[src/rtl/sap1_memory_unit.sv]
// SAP-1 memory unit: 4-bit MAR, 16x8 RAM on the W bus, and a byte-stream
// program loader that fills the RAM from address 0 with a running checksum.
module sap1_memory_unit #(
  parameter int DATA_W = 8
) (
  input  logic              clk,
  input  logic              clr_n,
  input  logic              Lm,
  input  logic              Ce,
  input  logic              we,
  input  logic [DATA_W-1:0] bus_in,
  output logic [DATA_W-1:0] bus_out,
  output logic              bus_oe,
  input  logic              prog_mode,
  input  logic              prog_valid,
  input  logic [DATA_W-1:0] prog_data,
  output logic              prog_ready,
  output logic              prog_done,
  output logic [DATA_W-1:0] checksum,
  output logic              err
);

  localparam logic [1:0] IDLE = 2'd0;
  localparam logic [1:0] LOAD = 2'd1;
  localparam logic [1:0] DONE = 2'd2;

  logic [1:0]        state;
  logic [3:0]        mar;
  logic [3:0]        ptr;
  logic [DATA_W-1:0] ram [16];
  logic [DATA_W-1:0] csum;
  logic              err_q;
  logic              live;
  logic              run_wr;
  logic              xfer;
  logic              fault;

  // Only the low nibble of the bus addresses the RAM.
  wire unused_bus_hi = ^bus_in[DATA_W-1:4];

  function automatic logic [DATA_W-1:0] csum_add(input logic [DATA_W-1:0] a,
                                                 input logic [DATA_W-1:0] b);
    return a + b;
  endfunction

  assign run_wr = !prog_mode && we && !Ce;
  assign xfer   = (state == LOAD) && prog_mode && prog_valid;
  assign fault  = prog_mode ? (Lm || Ce || we) : (Ce && we);

  // Reset release is registered so the release edge itself never acts.
  always_ff @(posedge clk or negedge clr_n) begin
    if (!clr_n) live <= 1'b0;
    else        live <= 1'b1;
  end

  always_ff @(posedge clk or negedge clr_n) begin
    if (!clr_n) begin
      state <= IDLE;
      ptr   <= '0;
      csum  <= '0;
    end else if (live) begin
      if (!prog_mode) begin
        state <= IDLE;
      end else begin
        case (state)
          IDLE: begin
            state <= LOAD;
            ptr   <= '0;
            csum  <= '0;
          end
          LOAD: begin
            if (prog_valid) begin
              ptr  <= ptr + 4'd1;
              csum <= csum_add(csum, prog_data);
              if (ptr == 4'd15) state <= DONE;
            end
          end
          DONE:    state <= DONE;
          default: state <= IDLE;
        endcase
      end
    end
  end

  always_ff @(posedge clk or negedge clr_n) begin
    if (!clr_n)                       mar <= '0;
    else if (live && !prog_mode && Lm) mar <= bus_in[3:0];
  end

  // Writes use the MAR value from before any same-edge Lm load.
  always_ff @(posedge clk or negedge clr_n) begin
    if (!clr_n) begin
      for (int i = 0; i < 16; i++) ram[i] <= '0;
    end else if (live) begin
      if (xfer)        ram[ptr] <= prog_data;
      else if (run_wr) ram[mar] <= bus_in;
    end
  end

  always_ff @(posedge clk or negedge clr_n) begin
    if (!clr_n)             err_q <= 1'b0;
    else if (live && fault) err_q <= 1'b1;
  end

  assign bus_out    = ram[mar];
  assign bus_oe     = Ce && !prog_mode;
  assign prog_ready = (state == LOAD) && prog_mode;
  assign prog_done  = (state == DONE);
  assign checksum   = csum;
  assign err        = err_q;

endmodule
[config.mk]
export PLATFORM = ihp-sg13g2
export DESIGN_NAME = sap1_memory_unit
export DESIGN_NICKNAME = d
export VERILOG_FILES = /design/src/rtl/sap1_memory_unit.sv
export SDC_FILE = /design/constraint.sdc
export NUM_CORES = 1
export LEC_CHECK = 0
export BUFFER_PORTS_ARGS = -buffer_cell sg13g2_buf_2
export CORE_ASPECT_RATIO = 0.6
export CORE_UTILIZATION = 65
export CTS_BUF_LIST = sg13g2_buf_8
export CTS_CLUSTER_SIZE = 5
export DETAILED_ROUTE_END_ITERATION = 8
export PLACE_DENSITY = 0.87
export RECOVER_POWER = 100
export SKIP_CTS_REPAIR_TIMING = 1
export SLEW_MARGIN = 40
export SYNTH_ARGS = -nofsm -noshare
export SYNTH_HDL_FRONTEND = slang
export SYNTH_SLANG_ARGS = --single-unit
[constraint.sdc]
create_clock -name clk -period 2.2 [get_ports clk]
set_input_delay 0.33 -clock clk [delete_from_list [all_inputs] [get_ports clk]]
set_output_delay 0.33 -clock clk [all_outputs]
set_load 0.1 [all_outputs]
==> results by group, run 1 <==
Outcome
  • Outcome: finished, violations left
  • Failing checks: fanout limit

Floorplan
  • Cell Rows: 31
  • Die Wd: roughly 230 µm
  • N_taps: 0
  • Initial Utilization: 0.6605
  • Die area: between 30000 and 40000 µm²
  • Die Height: ~150 µm
  • Core area: 23120 µm²
  • Number of I/O pins: 43

Detailed routing
  • Iter 0 DRT Violations: roughly 790
  • Antenna-violating nets left: 0
  • Routed WL: 36.33 mm
  • Drt pass-1 iters: 5
  • WL per Instance: between 30 and 40 µm
  • DRC violations left: 0
  • Mean number of vias per cell: between 7 and 8
  • Via count: about 7900

Logic synthesis
  • Library cells used by synthesis: 32
  • Synthesized cell area: roughly 15000 µm²
  • Post-synth top cells: o21ai_1 (164), dfrbpq_1 (148), nand2_1 (146)
  • Synth warn: 1
  • Synth area leaders: dfrbpq_1 (47%), mux4_1 (10%), o21ai_1 (9.7%)
  • Post-Syn Instances: between 800 and 900
  • Share of the synthesized area in the top cell type: 0.4750
  • Avg Cell Area, Syn: about 17 µm²
  • Synthesized Nets: approximately 900
  • Top-count cell post-synth: o21ai_1
  • Number of synthesized register bits: between 100 and 150
  • Post-synthesis sequential area ratio: 0.4750
  • Yosys top cell by area: dfrbpq_1
  • Dominant synthesized flop cell: dfrbpq_1

Power
  • Switching part of the total power: 0.2325
  • Psw: ~2 mW
  • Leak Pwr: between 400 and 500 nW
  • PwrDens: about 500 nW/µm²
  • Worst vdd ir: approximately 8.3 mV
  • Clock share of power: 0.293
  • P_int: ~6.6 mW
  • Seq pwr share: 0.527
  • Logic pwr share: 0.180

Layout
  • Layout cell share with drive strength beyond 1: 0.09336
  • Sequential cell area: 7250 µm²
  • N_diodes: 0
  • # nets final: between 1000 and 1500
  • Multi-input gate area: just under 7000 µm²
  • Area Overhead vs Synth: 11.30%
  • Fill count: between 900 and 1000
  • Post-route insts no fill: a little over 1000

Global routing
  • All-Layer GR Usage: 0.1331
  • Vias in the first global route: 7872
  • Initial antenna violation count: 0
  • Gr ovfl total: 0
  • First-pass GRT wire length: 55.07 mm
  • Largest net degree at the start of global routing: 17

STA
  • Max-fanout violation count: 1
  • Max-slew violation total from the final report: 0
  • Rel. slew slack: 0.8280
  • RSZ-0062 raised after global routing: false
  • Setup_tns: 0 ns
  • Hold WS: 0.2604 ns
  • Max Fclk: approximately 470 MHz
  • Tightest Pin Transition: approximately 0.43 ns
  • Final setup violation count: 0
  • Fin crit share: 0.9669
  • Final hold vios: 0
  • Post-layout minimum cycle time: between 2 and 2.5 ns
  • Worst Clk Skew: roughly 0.011 ns

Hold path
  • Hold Crit Depth: 3
  • Worst hold endpoint: checksum[0]$_DFFE_PN0P_
  • Hold wc startpoint: prog_data[0]
  • Min-Delay Path Class: input port to flop

Worst setup path
  • Critical-path maximum fanout: 8
  • FF-to-FF path depth: 8
  • Arrival time at the worst endpoint: roughly 1.8 ns
  • Crit Reg-Reg Startpoint: mar[0]$_DFFE_PN0P_
  • Crit Path Class: flop to output pin
  • Crit end category: output pin
  • Worst Path Required: around 1.9 ns
  • Worst R2R End: ram[108]$_DFFE_PN0P_
  • Reg2Reg Setup Slack: 0.14 ns
  • Startpoint types: flop

Placement
  • Inst Count DP: around 980
  • Gpl congestion: between 0.5 and 0.6
  • Port Buffers: 42
  • Detailed Place HPWL: about 27 mm

Run
  • Max_cap viols: 0

Clock tree
  • Worst skew pair latency: 0.31 ns
  • CTS Root Cell: buf_8
  • H-tree Lvls: 5
  • Clock sinks: about 150
  • Clock Path Buffers: 3
  • Reg clk slew, reported paths: 0.02 ns
  • CTS Buf Count: 49
  • CTS tree: built
==> how the worst max path moves through the flow <==
| stage | from | depth (start not counted) | to |
|---|---|---|---|
| 3_3_place_gp | prog_mode | 10 | ram[124]$_DFFE_PN0P_ |
| 5_1_grt | mar[0]$_DFFE_PN0P_ | 4 | bus_out[6] |
| 3_5_place_dp | mar[0]$_DFFE_PN0P_ | 8 | ram[108]$_DFFE_PN0P_ |
| 6_report | mar[0]$_DFFE_PN0P_ | 4 | bus_out[6] |
| 4_1_cts | mar[0]$_DFFE_PN0P_ | 4 | bus_out[6] |
| 2_1_floorplan | mar[0]$_DFFE_PN0P_ | 5 | bus_out[0] |
==> routing by layer <==
layer	vias to the layer above	track usage	wire (µm)
Metal1	3678	-	-
Metal4	42	0.006064	2772
Metal3	519	0.2334	17670
Metal2	3687	0.2967	15450
Metal5	-	0.002611	446
==> power groups by stage <==
stage | combinational [mW] | clock [mW] | sequential (mW)
after detailed placement | 1.52 | 0 | 4.57
final | 1.55 | 2.53 | 4.54
after global routing | 1.64 | 2.66 | 4.57
after global placement | 1.48 | 0 | 4.56
after floorplan | 1.11 | 0 | 4.54
after CTS | 1.53 | 2.51 | 4.54
==> worst max-delay path: stages, from the launching register on <==
cell and delay [ns]:
dfrbpq_1 0.34, buf_1 0.34, mux4_1 0.37, mux4_1 0.24
buf_2 0.21
==> stage by stage <==
step                      total power, mW  setup slack (ns)  area, µm²    util
after floorplan                     5.649            0.5333      15270       -
after global placement              6.040            0.3690      15850  0.6854
after detailed placement            6.087            0.2791      15850  0.6854
after CTS                           8.586           0.07080      17070  0.7382
after global routing                8.873          0.003310      17000  0.7352
final                               8.623           0.07277      17000  0.7352
==> cell families (layout without fill, tap and decap cells) <==
| logic type | Yosys count | after routing | share of synthesized area |
|---|---|---|---|
| simple gates | 260 | 260 | 0.1416 |
| flops | 148 | 148 | 0.4750 |
| compound gates | 312 | 312 | 0.2035 |
| other cells | 1 | 1 | 0.0004754 |
| mux | 46 | 46 | 0.1070 |
| xor+xnor | 6 | 6 | 0.005705 |
| buf+inv | 122 | 266 | 0.06680 |
==> cells in the final DEF, fill, tap and decap left out, drive strengths merged, types with 6 or more instances in the layout <==
cell | synthesis | layout
a21o | 7 | 7
a21oi | 6 | 6
a22oi | 132 | 132
and2 | 7 | 7
buf | 112 | 244
dfrbpq | 148 | 148
inv | 10 | 22
mux2 | 6 | 6
mux4 | 40 | 40
nand2 | 146 | 146
nand2b | 12 | 12
nand3 | 8 | 8
nor2 | 32 | 32
nor2b | 21 | 21
nor3 | 18 | 18
o21ai | 164 | 164
==> sequential cells by signal (all words and copies together) (netlist names) <==
| signal | count |
|---|---|
| ram | 128 |
| live | 1 |
| ptr | 4 |
| state | 2 |
| err | 1 |
| checksum | 8 |
| mar | 4 |
==> layout make-up <==
| type | count | share of cell area |
|---|---|---|
| clock buffer | 49 | 0.06800 |
| clock inverter | 12 | 0.003843 |
| inverter | 10 | 0.003203 |
| multi-input combinational | 624 | 0.4094 |
| sequential | 148 | 0.4266 |
| tie | 1 | 0.0004270 |
| timing repair buffer | 195 | 0.08850 |
No activity file was read; power rests on OpenSTA's default activity.
==> inputs of run 2 (changes only) <==
clock period = 2.5 ns   (was 2.2 ns; I/O delays follow)
==> results by group, run 2 (synthesis results as in run 1) <==
Layout
  • Number of flip-flops in the largest register: about 130
  • Top reg by flops: ram
  • Fin util: 0.7275
  • Layout cell share with drive strength beyond 1: 0.08619
  • Most frequent cells in the layout: o21ai_1 (164), dfrbpq_1 (148), nand2_1 (146), buf_1 (146), a22oi_1 (132)
  • N_diodes: 0
  • Post-route insts no fill: 1021
  • Fill count: 980
  • Final Cell Area: 16820 µm²
  • # nets final: 1034
  • Area Overhead vs Synth: 10.14%
  • Most common cell after layout, fill and taps aside: o21ai_1

Global routing
  • First-pass GRT wire length: between 50 and 60 mm
  • All-Layer GR Usage: 0.1352
  • Gr ovfl total: 0
  • Largest net degree at the start of global routing: 17
  • Vias in the first global route: 7735
  • Initial antenna violation count: 0

Outcome
  • Failing checks: fanout limit
  • Outcome: finished, violations left

Worst setup path
  • Startpoint types: flop
  • Worst R2R End: ram[90]$_DFFE_PN0P_
  • Critical-path top delay cell: buf_1
  • Worst Path Required: between 2 and 2.5 ns
  • CP cell instances: buf_1 -> buf_2 -> mux4_1 -> mux4_1 -> buf_2
  • FF-to-FF path depth: 9
  • Reg2Reg Setup Slack: 0.27 ns
  • Slowest stage delay, CP: about 0.32 ns
  • CP delay by family, top: buffers and inverters
  • Crit Path Class: flop to output pin
  • Arrival time at the worst endpoint: about 1.9 ns
  • Critical-path maximum fanout: 8
  • Crit Reg-Reg Startpoint: state[0]$_DFFE_PN0P_
  • Bufs and invs on worst path: 3
  • Crit end category: output pin

STA
  • Fin crit share: 0.9263
  • Setup_tns: 0 ns
  • RSZ-0062 raised after global routing: false
  • Max-fanout violation count: 1
  • Final setup violation count: 0
  • Hold WS: approximately 0.28 ns
  • Tightest Pin Transition: slightly above 0.5 ns
  • Worst Clk Skew: 0.01102 ns
  • Post-layout minimum cycle time: ~2.3 ns
  • Rel. slew slack: 0.7957
  • Max Fclk: approximately 430 MHz
  • Max-slew violation total from the final report: 0
  • Final hold vios: 0
  • Final setup margin: approximately 0.18 ns

Placement
  • Inst Count DP: 960
  • Port Buffers: 42
  • Gpl congestion: between 0.5 and 0.6
  • Detailed Place HPWL: about 27 mm
  • Placed inst area: roughly 16000 µm²
  • Place WS: a little over 0.4 ns

Floorplan
  • Die Wd: ~230 µm
  • Die area: approximately 36000 µm²
  • Core area: between 20000 and 25000 µm²
  • Number of I/O pins: between 40 and 50
  • Cell Rows: 31
  • Initial Utilization: 0.6605
  • N_taps: 0
  • Die Height: 153.7 µm

Clock tree
  • CTS Buf Count: 49
  • Clock sinks: approximately 150
  • Worst skew pair latency: approximately 0.31 ns
  • Reg clk slew, reported paths: ~0.03 ns
  • Clock Path Buffers: 3
  • H-tree Lvls: 5
  • CTS tree: built
  • CTS Root Cell: buf_8

Detailed routing
  • Routed WL: about 37 mm
  • Drt pass-1 iters: 5
  • WL per Instance: 36.13 µm
  • Iter 0 DRT Violations: about 750
  • DRC violations left: 0
  • Mean number of vias per cell: 7.840
  • Antenna-violating nets left: 0
  • Via count: roughly 8000

Power
  • Power Total: about 7.6 mW
  • Leak Pwr: just over 500 nW
  • PwrDens: 452.8 nW/µm²
  • Worst vdd ir: around 6.2 mV

Run
  • Max_cap viols: 0

Hold path
  • Worst hold endpoint: ram[71]$_DFFE_PN0P_
  • Hold wc startpoint: ram[71]$_DFFE_PN0P_
  • Min-Delay Path Class: flop to flop
  • Hold Crit Depth: 2
-- run 2: cell count changes in the layout (fill, tap and decap cells not counted) --
cell | previous run | this run
buf_1 | 157 | 146
buf_2 | 36 | 31
nor3_1 | 13 | 15
nor3_2 | 5 | 3
buf_4 | 1 | 0
buf_8 | 50 | 49
-- run 2: cell type report --
| type | instances | area (µm²) | area share |
|---|---|---|---|
| clock buffer | 49 | 1156 | 0.06872 |
| tie | 1 | 7.258 | 0.0004315 |
| sequential | 148 | 7250 | 0.4311 |
| clock inverter | 12 | 65.32 | 0.003884 |
| timing repair buffer | 177 | 1341 | 0.07973 |
| inverter | 10 | 54.43 | 0.003237 |
| multi-input combinational | 624 | 6944 | 0.4129 |
-- run 2: where the power goes --
group	internal (mW)	switching [mW]	total [mW]
combinational	0.547	0.801	1.35
clock	1.45	0.795	2.24
sequential	3.82	0.206	4.02
total	5.81	1.80	7.61
-- run 2: per-layer routing --
layer   up-vias  wire length (µm)  GRT usage
Metal5        -               370   0.003578
Metal4       43              2870   0.004084
Metal3      586             18560     0.2426
Metal2     3738             15080     0.2952
Metal1     3638                 -          -
-- run 2: worst max-delay path by stage --
| stage | slack, ns | startpoint | depth (start not counted) | endpoint |
|---|---|---|---|---|
| floorplan | 0.79 | mar[0]$_DFFE_PN0P_ | 5 | bus_out[0] |
| global placement | 0.51 | prog_mode | 9 | ram[23]$_DFFE_PN0P_ |
| detailed placement | 0.41 | prog_mode | 10 | ram[102]$_DFFE_PN0P_ |
| CTS | 0.25 | mar[0]$_DFFE_PN0P_ | 4 | bus_out[3] |
| global route | 0.13 | mar[0]$_DFFE_PN0P_ | 5 | bus_out[1] |
| finish | 0.18 | mar[0]$_DFFE_PN0P_ | 5 | bus_out[2] |
-- run 2: worst register-to-register path: stages (launching register included) --
cell and delay [ns]:
dfrbpq_1 0.24, nand2b_2 0.13, nor3_1 0.43, a21oi_1 0.13, nor2b_1 0.40, buf_2 0.24
o21ai_1 0.17, buf_1 0.21, nand2_1 0.09, o21ai_1 0.06
==> inputs of run 3 (changes only) <==
CORE_MARGIN = 35   (was unset)
CORE_UTILIZATION = 62   (was 65)
PLACE_DENSITY = 0.83   (was 0.87)
clock period = 2.43 ns   (was 2.5 ns; I/O delays follow)
==> results by group, run 3 (synthesis results as in run 1) <==
Outcome
  • Outcome: finished, violations left
  • Failing checks: fanout limit

Global routing
  • Global-route track usage on Metal4: 0.002787
  • Largest net degree at the start of global routing: 17
  • GR Util Metal3: 0.1718
  • GR Util Metal2: 0.2114
  • Vias in the first global route: 7963
  • Gr ovfl total: 0
  • Initial antenna violation count: 0
  • First-pass GRT wire length: roughly 58 mm
  • Busiest metal layer after global routing: Metal2
  • All-Layer GR Usage: 0.09679

Placement
  • Detailed Place HPWL: between 30 and 40 mm
  • Inst Count DP: between 900 and 1000
  • Gpl congestion: approximately 0.56
  • Port Buffers: between 40 and 50

Clock tree
  • H-tree Lvls: 5
  • Reg clk slew, reported paths: ~0.03 ns
  • CTS tree: built
  • Clock sinks: about 150
  • CTS Buf Count: about 50
  • Clock Path Buffers: 3
  • CTS Root Cell: buf_8
  • Worst skew pair latency: 0.31 ns

STA
  • RSZ-0062 raised after global routing: false
  • Max-slew violation total from the final report: 0
  • Final hold vios: 0
  • Fin crit share: 0.9439
  • Worst Clk Skew: between 0.008 and 0.009 ns
  • Max Fclk: 436.0 MHz
  • Post-layout minimum cycle time: roughly 2.3 ns
  • Tightest Pin Transition: 0.5847 ns
  • Setup_tns: 0 ns
  • Rel. slew slack: 0.7668
  • Max-fanout violation count: 1
  • Final setup violation count: 0

Detailed routing
  • WL per Instance: ~38 µm
  • Metal4 wire length: a little over 3 mm
  • Mean number of vias per cell: approximately 8
  • Metal3 Routed Length: between 15 and 20 mm
  • Via count: 8164
  • Metal2 wire length: 16.12 mm
  • Antenna-violating nets left: 0
  • Iter 0 DRT Violations: between 700 and 800
  • DRC violations left: 0
  • Drt pass-1 iters: 5
  • Routed WL: between 30 and 40 mm

Worst setup path
  • Crit end category: output pin
  • Worst Path Required: slightly above 2 ns
  • Critical-path maximum fanout: 8
  • Arrival time at the worst endpoint: 1.93 ns
  • Crit Path Class: flop to output pin
  • CP cell instances: buf_1 -> buf_2 -> mux4_1 -> mux4_1 -> buf_2
  • Startpoint types: flop
  • Critical-path top delay cell: mux4_1
  • Slowest stage delay, CP: around 0.34 ns

Power
  • Power Total: slightly below 8 mW
  • Leak Pwr: between 500 and 600 nW
  • PwrDens: between 400 and 500 nW/µm²
  • Worst vdd ir: about 11 mV

Floorplan
  • Die Wd: 272.6 µm
  • Initial Utilization: 0.6433
  • Die Height: 191.6 µm
  • Die area: 52220 µm²
  • Cell Rows: 31
  • N_taps: 0
  • Number of I/O pins: 43
  • Core area: 23740 µm²

Run
  • Max_cap viols: 0

Layout
  • Layout cell share with drive strength beyond 1: 0.08780
  • Area Overhead vs Synth: 10.41%
  • Top reg by flops: ram
  • Most common cell after layout, fill and taps aside: o21ai_1
  • N_diodes: 0
  • # nets final: just over 1000
  • Post-route insts no fill: between 1000 and 1500
  • Most frequent cells in the layout: o21ai_1 (164), buf_1 (151), dfrbpq_1 (148), nand2_1 (146), a22oi_1 (132)
  • Number of flip-flops in the largest register: 128

Hold path
  • Min-Delay Path Class: flop to flop
==> run 3: changes by cell type in the layout (fill, tap and decap cells not counted), sizes merged <==
cell	previous run	this run
buf	226	230
==> run 3: per-stage QoR <==
step                      utilization  hold slack, ns  instance area, µm²  setup WS [ns]
after global routing           0.7103          0.2689               16860        0.08655
final                          0.7103          0.2819               16860         0.1362
after global placement         0.6614          0.2717               15700         0.3912
after CTS                      0.7129          0.2737               16920         0.1715
after floorplan                     -          0.2622               15270         0.7288
after detailed placement       0.6614          0.2761               15700         0.2225
==> run 3: final cells by class <==
class | count | area [µm²]
Timing Repair Buffer | 181 | 1368
Sequential cell | 148 | 7250
Multi-Input combinational cell | 624 | 6958
Inverter | 10 | 54.43
Fill cell | 1008 | 6877
Clock buffer | 49 | 1156
Tie cell | 1 | 7.258
Clock inverter | 12 | 65.32
==> run 3: routing by layer <==
metal,up-vias,part of all wire
Metal4,67,0.079
Metal3,631,0.48
Metal1,3653,-
Metal5,-,0.021
Metal2,3813,0.41
==> run 3: path summary, 6_finish.rpt <==
kind,from,endpoint,slack [ns],cells past startpoint
worst min-delay path,ram[43]$_DFFE_PN0P_,ram[43]$_DFFE_PN0P_,0.28,2
worst min register to register,ram[43]$_DFFE_PN0P_,ram[43]$_DFFE_PN0P_,0.28,2
max in group asynchronous,clr_n,ram[46]$_DFFE_PN0P_,1.19,4
worst max-delay path,mar[0]$_DFFE_PN0P_,bus_out[0],0.14,5
worst max register to register,state[0]$_DFFE_PN0P_,ram[119]$_DFFE_PN0P_,0.25,9
min in group asynchronous,clr_n,ram[117]$_DFFE_PN0P_,0.43,1
==> run 3: critical path, delay by kind of cell, from the launching register on <==
kind                   cells  cell delay [ns]
buffers and inverters      3             0.73
DFF                        1             0.30
muxes                      2             0.58
==> run 3: power breakdown <==
part / internal, mW / switching, mW / total (mW)
clock: 1.49 / 0.824 / 2.31
sequential: 3.93 / 0.197 / 4.12
combinational: 0.564 / 0.851 / 1.42
total: 5.98 / 1.87 / 7.85
